[src/rtl/cattrap_pkg.sv]
// Shared types and helpers for the CatTrap input path: grid sizing, move FSM states and
// one-hot selection decoding.
package cattrap_pkg;

  localparam int unsigned GRID_N = 8;
  localparam int unsigned IDX_W  = $clog2(GRID_N);

  typedef enum logic [1:0] {
    StIdle,
    StCheck,
    StOffer,
    StWaitRelease
  } move_state_e;

  function automatic logic is_onehot(input logic [GRID_N-1:0] v);
    return $onehot(v);
  endfunction

  // Only meaningful when is_onehot(v) holds.
  function automatic logic [IDX_W-1:0] onehot_to_idx(input logic [GRID_N-1:0] v);
    logic [IDX_W-1:0] idx;
    idx = '0;
    for (int i = 0; i < GRID_N; i++) begin
      if (v[i]) idx = IDX_W'(i);
    end
    return idx;
  endfunction

endpackage

[src/rtl/btn_debounce.sv]
// Synchronises one raw button, debounces it into a stable level and emits a one-cycle
// pulse on each accepted press.
module btn_debounce #(
  parameter int unsigned DEBOUNCE_CYCLES = 1000000,
  parameter int unsigned SYNC_STAGES     = 2
) (
  input  logic clk_i,
  input  logic rst_ni,
  input  logic btn_i,
  output logic level_o,
  output logic press_o
);

  localparam int unsigned CNT_W = $clog2(DEBOUNCE_CYCLES + 1);

  logic [SYNC_STAGES-1:0] sync_q;
  logic [CNT_W-1:0]       cnt_q, cnt_d;
  logic                   stable_q, stable_d;
  logic                   press_q, press_d;
  logic                   btn_s;

  assign btn_s = sync_q[SYNC_STAGES-1];

  always_comb begin
    cnt_d    = cnt_q;
    stable_d = stable_q;
    press_d  = 1'b0;
    if (btn_s == stable_q) begin
      cnt_d = '0;
    end else if (cnt_q == CNT_W'(DEBOUNCE_CYCLES - 1)) begin
      stable_d = btn_s;
      cnt_d    = '0;
      press_d  = btn_s;
    end else begin
      cnt_d = cnt_q + 1'b1;
    end
  end

  always_ff @(posedge clk_i or negedge rst_ni) begin
    if (!rst_ni) begin
      sync_q   <= '0;
      cnt_q    <= '0;
      stable_q <= 1'b0;
      press_q  <= 1'b0;
    end else begin
      sync_q[0] <= btn_i;
      for (int i = 1; i < SYNC_STAGES; i++) sync_q[i] <= sync_q[i-1];
      cnt_q    <= cnt_d;
      stable_q <= stable_d;
      press_q  <= press_d;
    end
  end

  assign level_o = stable_q;
  assign press_o = press_q;

endmodule

[src/rtl/move_input_ctrl.sv]
// Conditions BtnC/BtnD and the Row/Col switch banks and offers one validated move per
// BtnD press to the game core over a valid/ready handshake.
module move_input_ctrl
  import cattrap_pkg::*;
#(
  parameter int unsigned DEBOUNCE_CYCLES = 1000000,
  parameter int unsigned SYNC_STAGES     = 2
) (
  input  logic              clk,
  input  logic              Reset_n,
  input  logic              BtnC,
  input  logic              BtnD,
  input  logic [GRID_N-1:0] Row,
  input  logic [GRID_N-1:0] Col,
  output logic              move_valid,
  input  logic              move_ready,
  output logic [IDX_W-1:0]  move_row,
  output logic [IDX_W-1:0]  move_col,
  output logic              sel_error,
  output logic              new_game
);

  logic c_level, c_press, d_level, d_press;
  logic unused_c_level;

  assign unused_c_level = c_level;

  btn_debounce #(
    .DEBOUNCE_CYCLES(DEBOUNCE_CYCLES),
    .SYNC_STAGES    (SYNC_STAGES)
  ) u_btn_c (
    .clk_i  (clk),
    .rst_ni (Reset_n),
    .btn_i  (BtnC),
    .level_o(c_level),
    .press_o(c_press)
  );

  btn_debounce #(
    .DEBOUNCE_CYCLES(DEBOUNCE_CYCLES),
    .SYNC_STAGES    (SYNC_STAGES)
  ) u_btn_d (
    .clk_i  (clk),
    .rst_ni (Reset_n),
    .btn_i  (BtnD),
    .level_o(d_level),
    .press_o(d_press)
  );

  logic [GRID_N-1:0] row_sync_q [SYNC_STAGES];
  logic [GRID_N-1:0] col_sync_q [SYNC_STAGES];
  logic [GRID_N-1:0] row_lat_q, row_lat_d, col_lat_q, col_lat_d;
  logic [IDX_W-1:0]  move_row_q, move_row_d, move_col_q, move_col_d;
  logic              move_valid_q, move_valid_d;
  logic              sel_error_q, sel_error_d;
  logic              new_game_q, new_game_d;
  move_state_e       state_q, state_d;

  always_comb begin
    state_d      = state_q;
    row_lat_d    = row_lat_q;
    col_lat_d    = col_lat_q;
    move_row_d   = move_row_q;
    move_col_d   = move_col_q;
    move_valid_d = move_valid_q;
    sel_error_d  = sel_error_q;
    new_game_d   = 1'b0;
    // BtnC overrides everything, including a BtnD press in the same cycle.
    if (c_press) begin
      new_game_d   = 1'b1;
      state_d      = StWaitRelease;
      move_valid_d = 1'b0;
      sel_error_d  = 1'b0;
    end else begin
      unique case (state_q)
        StIdle: begin
          if (d_press) begin
            row_lat_d = row_sync_q[SYNC_STAGES-1];
            col_lat_d = col_sync_q[SYNC_STAGES-1];
            state_d   = StCheck;
          end
        end
        StCheck: begin
          if (is_onehot(row_lat_q) && is_onehot(col_lat_q)) begin
            move_row_d   = onehot_to_idx(row_lat_q);
            move_col_d   = onehot_to_idx(col_lat_q);
            sel_error_d  = 1'b0;
            move_valid_d = 1'b1;
            state_d      = StOffer;
          end else begin
            sel_error_d = 1'b1;
            state_d     = StWaitRelease;
          end
        end
        StOffer: begin
          if (move_ready) begin
            move_valid_d = 1'b0;
            state_d      = StWaitRelease;
          end
        end
        StWaitRelease: begin
          if (!d_level) state_d = StIdle;
        end
        default: state_d = StIdle;
      endcase
    end
  end

  always_ff @(posedge clk or negedge Reset_n) begin
    if (!Reset_n) begin
      for (int i = 0; i < SYNC_STAGES; i++) begin
        row_sync_q[i] <= '0;
        col_sync_q[i] <= '0;
      end
      state_q      <= StIdle;
      row_lat_q    <= '0;
      col_lat_q    <= '0;
      move_row_q   <= '0;
      move_col_q   <= '0;
      move_valid_q <= 1'b0;
      sel_error_q  <= 1'b0;
      new_game_q   <= 1'b0;
    end else begin
      row_sync_q[0] <= Row;
      col_sync_q[0] <= Col;
      for (int i = 1; i < SYNC_STAGES; i++) begin
        row_sync_q[i] <= row_sync_q[i-1];
        col_sync_q[i] <= col_sync_q[i-1];
      end
      state_q      <= state_d;
      row_lat_q    <= row_lat_d;
      col_lat_q    <= col_lat_d;
      move_row_q   <= move_row_d;
      move_col_q   <= move_col_d;
      move_valid_q <= move_valid_d;
      sel_error_q  <= sel_error_d;
      new_game_q   <= new_game_d;
    end
  end

  assign move_valid = move_valid_q;
  assign move_row   = move_row_q;
  assign move_col   = move_col_q;
  assign sel_error  = sel_error_q;
  assign new_game   = new_game_q;

endmodule
[config.mk]
export PLATFORM = ihp-sg13g2
export DESIGN_NAME = move_input_ctrl
export DESIGN_NICKNAME = d
export VERILOG_FILES = /design/src/rtl/cattrap_pkg.sv /design/src/rtl/btn_debounce.sv /design/src/rtl/move_input_ctrl.sv
export SDC_FILE = /design/constraint.sdc
export NUM_CORES = 1
export LEC_CHECK = 0
export BUFFER_PORTS_ARGS = -buffer_cell sg13g2_buf_2
export CORE_ASPECT_RATIO = 0.5
export CORE_MARGIN = 20
export CORE_UTILIZATION = 58
export CTS_CLUSTER_DIAMETER = 40
export DETAILED_ROUTE_END_ITERATION = 10
export PLACE_DENSITY = 0.8
export RECOVER_POWER = 100
export SLEW_MARGIN = 20
export SYNTH_ARGS = -nofsm -noshare
export SYNTH_HDL_FRONTEND = slang
export SYNTH_SLANG_ARGS = --single-unit
[constraint.sdc]
create_clock -name clk -period 1.8 [get_ports clk]
set_input_delay 0.36 -clock clk [delete_from_list [all_inputs] [get_ports clk]]
set_output_delay 0.36 -clock clk [all_outputs]
set_load 0.02 [all_outputs]
==> results of run 1 <==
placed cells by master, fill, tap and decap left out:
cell type,Yosys,routed
buf_1,4,35
buf_2,1,19
or2_1,2,2
and2_1,7,7
a21oi_1,5,5
nand2_1,26,27
or4_1,1,1
or3_1,3,3
and3_1,4,4
nor3_1,5,6
nand2b_1,5,5
o21ai_1,18,18
nor4_1,6,6
xnor2_1,20,20
a22oi_1,4,4
nand4_1,12,12
mux2_1,22,22
buf_8,0,1
a21o_1,2,2
buf_16,0,16
nor2_1,51,51
inv_1,13,18
nand3b_1,2,2
nor2b_1,3,3
nand3_1,13,13
xor2_1,25,25
dfrbpq_1,107,107
and4_1,2,3
nor2_2,1,1
where the power goes:
part	switching (µW)	internal [µW]
sequential	13.0	3230
combinational	46.9	25.2
clock	629	1340
per-stage QoR:
stage,instance area [µm²],worst slack (ns),hold slack [ns],instances,util (%)
3_5_place_dp,8370,0.232,0.185,416,63.9
4_1_cts,9150,0.203,0.137,438,69.8
3_3_place_gp,8370,0.370,0.185,416,63.9
5_1_grt,9120,0.0805,0.122,438,69.6
6_report,9120,0.199,0.155,438,69.6
2_1_floorplan,7970,0.508,0.184,367,-
cell families (layout without fill, tap and decap cells):
group	after synthesis	after routing	share of synthesized area (%)
AND/OR/NAND/NOR	146	146	16.1
flip-flops	107	107	65.8
XOR/XNOR	45	45	8.20
AO/OA/AOI/OAI	29	29	3.48
multiplexers	22	22	5.01
buffers and inverters	18	89	1.37
metal layers:
layer / track usage [%] / vias to the layer above
Metal5: 0 / -
Metal3: 8.35 / 38
Metal4: 0 / 0
Metal1: - / 1470
Metal2: 16.2 / 1255
state kept, by name (all words and copies together), names as in the netlist:
register / cells
u_btn_c.cnt_q: 20
u_btn_d.cnt_q: 20
col_sync_q: 16
row_sync_q: 16
col_lat_q: 8
row_lat_q: 8
move_col: 3
move_row: 3
state_q: 2
u_btn_c.sync_q: 2
u_btn_d.sync_q: 2
move_valid: 1
new_game: 1
sel_error: 1
u_btn_c.level_o: 1
u_btn_c.press_o: 1
u_btn_d.level_o: 1
u_btn_d.press_o: 1
path summary, 6_finish.rpt:
check	endpoint	start	cells after the start
min in group asynchronous	col_sync_q[6]	Reset_n	2
worst min register to register	col_sync_q[7]	col_sync_q[15]	0
max in group asynchronous	u_btn_c.cnt_q[12]	Reset_n	3
worst min-delay path	col_sync_q[11]	Col[3]	1
worst max register to register	move_col[1]	row_lat_q[1]	6
worst max-delay path	move_col[1]	row_lat_q[1]	6
worst max-delay path, cell delays in order (launching register included):
cell and delay, ns:
dfrbpq_1 0.22, xor2_1 0.22, xnor2_1 0.18, nand4_1 0.18, a22oi_1 0.16, nand3_1 0.31
mux2_1 0.20
synth_stat cells:
cell type / count
nor2_1: 51
xnor2_1: 20
nor4_1: 6
buf_2: 1
buf_1: 4
or2_1: 2
and3_1: 4
a22oi_1: 4
or4_1: 1
nor3_1: 5
nor2b_1: 3
and4_2: 1
or3_1: 3
and4_1: 2
nand3_1: 13
nand4_1: 12
nand3b_1: 2
nand2b_1: 5
nor3_2: 1
mux2_1: 22
nand2_1: 26
a21o_1: 2
nand2_2: 1
inv_1: 13
dfrbpq_1: 107
a21oi_1: 5
and2_1: 7
xor2_1: 25
nor2_2: 1
o21ai_1: 18
layout make-up:
| cell class | count | area, µm² |
|---|---|---|
| Clock buffer | 17 | 749 |
| Clock inverter | 5 | 27.2 |
| Fill cell | 543 | 3990 |
| Inverter | 13 | 70.8 |
| Multi-Input combinational cell | 242 | 2600 |
| Sequential cell | 107 | 5240 |
| Timing Repair Buffer | 54 | 426 |
==> metrics, run 1 <==
Final Skew=slightly above 0.005 ns; syn_nets=between 300 and 400; Top Metal Used=Metal4; Skew-Pair Late Insertion Delay=about 0.29 ns; Vias/cell=between 6 and 7; GR Util All Layers=5.91%; input/output buffers=29; unrepaired setup endpoints after global routing=false; setup bufs post-CTS=0; DP HPWL=just under 8000 µm; yosys warns=1; CTS Buf Count=17; CTS Root Cell=buf_8; Remaining Overflow, GRT=0; R2R setup slack=approximately 0.2 ns; DRC Markers=0; fmax=about 0.62 GHz; Post-layout nets=roughly 460; failing checks=max-fanout violations; period utilization=89.0%; post-synthesis cell count=367; Die Y=roughly 120 µm; largest net degree at the start of global routing=17; register bit total from synthesis=roughly 110; largest cells by area after synthesis=dfrbpq_1 66%, mux2_1 5.0%, nor2_1 4.6%, xor2_1 4.6%, xnor2_1 3.6%; Clk pin slew, worst setup/hold paths=0.03 ns; vias in the first global route=about 2,800; H-tree Lvls=4; die width=~200 µm; WL Metal3=4030 µm; routability cong.=0.478; Tmin final=between 1.5 and 2 ns; CP Max Fanout=6; CTS tree=done; Well Taps=0; leading area contributor after synthesis=dfrbpq_1; io pins=30; Sink Count=around 110; crit path DAT=about 1.8 ns; type of the worst setup path=flop to flop; starting density of the core=around three fifths; count of final setup violators=0; first-pass detailed-route iteration total=4; wl on Metal2=around 6500 µm; antenna cells=0; routed wl Metal4=around 150 µm; Syn Std Cell Area=approximately 8000 µm²; Hold Violations, Final=0; area share of the largest cell type after synthesis=between 60% and 70%; Detail Route Antenna Nets=0; Avg Cell Area, Syn=between 20 and 25 µm²; Setup crit end kind=flop; maxcap violations=0; core box area=13,100 µm²; # resized after CTS=0; pins over their fanout limit=1; worst hold-check path type=input port to flop; post-cts hold buffer count=0; status=finished with violations; pwr dens=slightly below 600 nW/µm²; kind of start point of the critical path=flop; Pwr Total=between 5000 and 6000 µW; fraction of layout cells with a size suffix above 1=8.45%; wire per inst=between 20 and 25 µm; Critical Path RT=a little under 2 ns; setup TNS=0 ns; leakage power total=around 0.32 µW; DR iter-0 viols=187; Layout area overhead=14.5%; full die area=25,300 µm²; Slew @ Worst Pin=0.349 ns; final wirelength=approximately 11,000 µm; Yosys cell types=30; DR vias=around 2,800; row count=21; register area share after synthesis=about two thirds; global-route wire length before repair=17,400 µm; initial antenna violation count=0; Slew Limit Fails=0; Peak VDD IR=between 6000 and 7000 µV; Max clock buf depth=2; Rel. slew slack=86.1%
Power figures use the tool's default switching activity.
==> inputs of run 2 (changes only) <==
- CORE_UTILIZATION: 58 -> 60
- PLACE_DENSITY: 0.8 -> 0.82
- REMOVE_ABC_BUFFERS: unset -> 1
- clock period: 1.8 -> 1.9 ns (I/O delays scaled with it)
==> run 2 against run 1 <==
Against the previous run: the run still ends with max-fanout violations unresolved; via count grew 1.8%; combinational power fell by 6.4%; register-to-register slack better by 0.12 ns; non-clock buffer count fell by 2; routed wire length up 7.6%; count of clock-buffer cells in the layout is the same; clock power fell by 5%; total power fell by 5.0%; critical endpoint is now move_row[1]; largest power group unchanged; highest routed layer unchanged.
==> metrics, run 2 (same netlist as run 1, synthesis figures left out) <==
status=finished with violations; failing checks=max-fanout violations; full die area=24,700 µm²; crit path DAT=1.76 ns; type of the worst setup path=flop to flop; Final Hold Slack=about 0.17 ns; commonest cells after routing, fill and taps aside=107 x dfrbpq_1, 51 x nor2_1, 36 x buf_1; DRC Markers=0; Hold Violations, Final=0; routability cong.=0.468; setup slack after layout=around 0.32 ns; R2R setup slack=between 0.3 and 0.4 ns; GR Util Metal4=0%; H-tree Lvls=4; input/output buffers=29; DR iter-0 viols=roughly 130; maxcap violations=0; io pins=30; count of final setup violators=0; Remaining Overflow, GRT=0; period utilization=just over 80%; Non-Filler Instances=between 400 and 500; first-pass detailed-route iteration total=4; GR Layer Usage Metal3=approximately a tenth; CTS tree=done; setup bufs post-CTS=0; Skew-Pair Late Insertion Delay=0.30 ns; antenna cells=0; CP Cell Sequence=xor2_1 > xnor2_1 > nand4_1 > a22oi_1 > nand3_1 > mux2_1; final wirelength=approximately 11,000 µm; leakage power total=~0.27 µW; core box area=about 12,000 µm²; global-route wire length before repair=18,700 µm; Critical Path RT=approximately 2.1 ns; Tmin final=between 1.5 and 2 ns; CTS Buf Count=17; fmax=approximately 0.63 GHz; largest net degree at the start of global routing=17; Final Skew=roughly 0.013 ns; Max clock buf depth=2; kind of start point of the critical path=flop; initial antenna violation count=0; pwr dens=approximately 550 nW/µm²; Well Taps=0; setup TNS=0 ns; area of the multi-input gates=2610 µm²; # resized after CTS=0; Vias/cell=6.45; pins over their fanout limit=1; fraction of layout cells with a size suffix above 1=a little over 8%; wire per inst=26.3 µm; Clk pin slew, worst setup/hold paths=~0.03 ns; Sink Count=107; DR vias=around 2,800; Setup crit end kind=flop; fill cell count=468; GR Util All Layers=under 10%; Peak VDD IR=about 5300 µV; worst hold-check path type=input port to flop; starting density of the core=around two thirds; Die Y=121 µm; CTS Root Cell=buf_8; Metal2 Usage GRT=between 10% and 20%; Top Registers=u_btn_c.cnt_q (20), u_btn_d.cnt_q (20); Post-layout nets=about 450; Post-Place Cell Area=8360 µm²; Rel. slew slack=around 87%; crit-path max cell delay=approximately 0.32 ns; Slew Limit Fails=0; dpl cells=414; post-route design area=between 9000 and 10,000 µm²; unrepaired setup endpoints after global routing=false; commonest non-fill, non-tap cell in the layout=dfrbpq_1; sequential cell area=between 5000 and 6000 µm²; Post-Place Worst Slack=a little under 0.4 ns; CP max-delay cell=nand3_1; Layout area overhead=14.3%; Detail Route Antenna Nets=0; DP HPWL=approximately 7800 µm; post-cts hold buffer count=0; CP Max Fanout=6; vias in the first global route=2,898; Slew @ Worst Pin=between 0.3 and 0.4 ns; gr busiest metal=Metal2; die width=203 µm; row count=20
==> run 2: changes by cell type in the layout (fill, tap and decap cells not counted) <==
cell    change
and4_2      +1
nor3_1      -1
buf_1       +1
and4_1      -1
buf_2       -3
nor3_2      +1
==> run 2: power breakdown <==
group	internal, µW	switching (µW)
Combinational	22.7	44.8
Clock	1270	612
Sequential	3060	13.8
==> run 2: worst max-delay path: cells and delay by family, from the launching register on <==
kind                      cells  cell delay, ns
and+or+nand+nor               2            0.46
xor gates and xnor gates      2            0.41
muxes                         1            0.20
DFF                           1            0.23
AOI/OAI and AO/OA             1            0.17
==> run 2: worst paths after layout <==
kind | startpoint | to | cells past startpoint
worst max register to register | row_lat_q[1] | move_row[1] | 6
worst min-delay path | BtnD | u_btn_d.sync_q[0] | 1
worst max-delay path | row_lat_q[1] | move_row[1] | 6
max in group asynchronous | Reset_n | col_sync_q[6] | 3
min in group asynchronous | Reset_n | u_btn_d.press_o | 2
worst min register to register | col_sync_q[15] | col_sync_q[7] | 0
==> run 2: stage by stage <==
step           total power (µW)  utilization (%)
4_1_cts                    5060             74.3
5_1_grt                    5130             74.0
3_3_place_gp               3170             67.9
3_5_place_dp               3170             67.9
6_report                   5020             74.0
2_1_floorplan              3120                -
==> run 2: area by class of cell <==
class	instances	area share [%]
clock buffer	17	8.23
timing repair buffer	52	4.46
multi-input combinational	242	28.7
sequential	107	57.6
clock inverter	5	0.299
inverter	13	0.777
==> run 2: metal layers <==
layer	wire (µm)	share of wire, %
Metal2	6740	59
Metal5	0	0
Metal3	4450	39
Metal4	300	2.6
==> inputs of run 3 (changes only) <==
- CORE_UTILIZATION: 60 -> 53
- PLACE_DENSITY: 0.82 -> 0.77
- clock period: 1.9 -> 1.4 ns (I/O delays scaled with it)
==> run 3 against run 2 <==
Against the previous run: the flow still finishes with violations (max-fanout violations); fmax grew 17%; non-clock buffer count is 11 higher; worst hold slack worse by 0.096 ns; design area up 1.2%; clock power is 36% higher; sequential share of layout area fell by 0.64 points; critical path type unchanged; critical endpoint is now move_col[1].
==> metrics, run 3 (same netlist as run 1, synthesis figures left out) <==
status=finished with violations; failing checks=max-fanout violations; CP max-delay cell=dfrbpq_1; fraction of layout cells with a size suffix above 1=about a tenth; Vias/cell=approximately 6.3; commonest cells after routing, fill and taps aside=105 x dfrbpq_1, 50 x nor2_1, 45 x buf_1; commonest non-fill, non-tap cell in the layout=dfrbpq_1; final wirelength=between 10,000 and 15,000 µm; fmax=between 0.7 and 0.8 GHz; full die area=around 27,000 µm²; antenna cells=0; Die Y=~130 µm; largest net degree at the start of global routing=17; crit-path max cell delay=around 0.23 ns; worst hold-check path type=input port to flop; Final Skew=slightly below 0.004 ns; area of the multi-input gates=around 2600 µm²; post-cts hold buffer count=0; Post-layout nets=about 470; Worst Hold Depth=1; Final Hold Slack=about 0.07 ns; Slew @ Worst Pin=around 0.31 ns; kind of start point of the critical path=flop; Layout area overhead=15.7%; Remaining Overflow, GRT=0; Setup crit end kind=flop; fill cell count=629; pins over their fanout limit=1; Skew-Pair Late Insertion Delay=between 0.2 and 0.3 ns; Well Taps=0; CTS Buf Count=17; Slew Limit Fails=0; leakage power total=0.391 µW; CTS Root Cell=buf_8; CTS tree=done; Reg2Reg Depth=7; Detail Route Antenna Nets=0; DR vias=2,814; Hold Violations, Final=0; count of final setup violators=0; type of the worst setup path=flop to flop; vias in the first global route=a little under 3,000; CP Cell Sequence=nor2b_2 > and3_1 > nand4_1 > nor4_1 > nand3_1 > buf_2 > mux2_1; period utilization=96.4%; Max clock buf depth=2; Post-Place Worst Slack=0.00347 ns; Sink Count=between 100 and 150; CP Max Fanout=6; routability cong.=0.470; first-pass detailed-route iteration total=4; DP HPWL=7730 µm; DRC Markers=0; global-route wire length before repair=approximately 18,000 µm; wire per inst=23.7 µm; initial antenna violation count=0; Peak VDD IR=7770 µV; starting density of the core=between 50 and 60%; setup slack after layout=approximately 0.050 ns; Critical Path RT=between 1.5 and 2 ns; DR iter-0 viols=97; pwr dens=between 700 and 800 nW/µm²; Top Registers=u_btn_c.cnt_q (20), u_btn_d.cnt_q (20); maxcap violations=0; Rel. slew slack=87.7%; die width=213 µm; GR Util All Layers=5.59%; Clk pin slew, worst setup/hold paths=0.03 ns; crit path DAT=between 1.5 and 2 ns; io pins=30; core box area=around 14,000 µm²; row count=22; H-tree Lvls=4; sequential cell area=between 5000 and 6000 µm²; input/output buffers=29; Tmin final=1.35 ns
==> run 3: area by class of cell <==
cell class / count / area share [%]
sequential: 107 / 56.9
inverter: 13 / 0.768
clock inverter: 5 / 0.295
timing repair buffer: 63 / 5.32
multi-input combinational: 242 / 28.6
clock buffer: 17 / 8.13
==> run 3: report_power, final <==
part           internal [µW]  switching [µW]
clock network           1720             826
logic                   31.0            59.2
registers               4160            17.8
total                   5910             903
==> run 3: critical path, delay by kind of cell (launching register included) <==
family                 cells  cell delay [ns]
buffers and inverters      1             0.13
flip-flops                 1             0.23
multiplexers               1             0.14
AND/OR/NAND/NOR            5             0.73
==> run 3: layer usage <==
metal	vias to the layer above	wire length, µm	track usage (%)
Metal1	1486	-	-
Metal2	1267	6090	15.1
Metal3	61	4210	7.99
Metal4	0	274	0.203
Metal5	-	0	0
==> run 3: path summary, 6_finish.rpt <==
check | start | to | slack, ns
max | state_q[0] | move_col[1] | 0.05
min | BtnC | u_btn_c.sync_q[0] | 0.07
max reg2reg | state_q[0] | move_col[1] | 0.05
min reg2reg | col_sync_q[10] | col_sync_q[2] | 0.19
max in group asynchronous | Reset_n | u_btn_d.cnt_q[10] | 0.59
min in group asynchronous | Reset_n | row_lat_q[4] | 0.28
==> run 3: through the flow <==
| step | setup TNS, ns | area, µm² | util, % | total power (µW) | cells |
|---|---|---|---|---|---|
| floorplan | 0 | 7930 | - | 4230 | 362 |
| global placement | 0 | 8420 | 58.6 | 4300 | 422 |
| detailed placement | 0 | 8420 | 58.6 | 4310 | 422 |
| CTS | 0 | 9220 | 64.1 | 6850 | 446 |
| global route | -0.285 | 9220 | 64.1 | 6970 | 447 |
| finish | 0 | 9220 | 64.1 | 6810 | 447 |
==> run 3: timing repair <==
item	CTS	global route
setup buffers	2	1
pin swaps	1	6
endpoints found under the setup margin	1	20
endpoints found under the hold margin	0	0
gates resized for setup	0	6
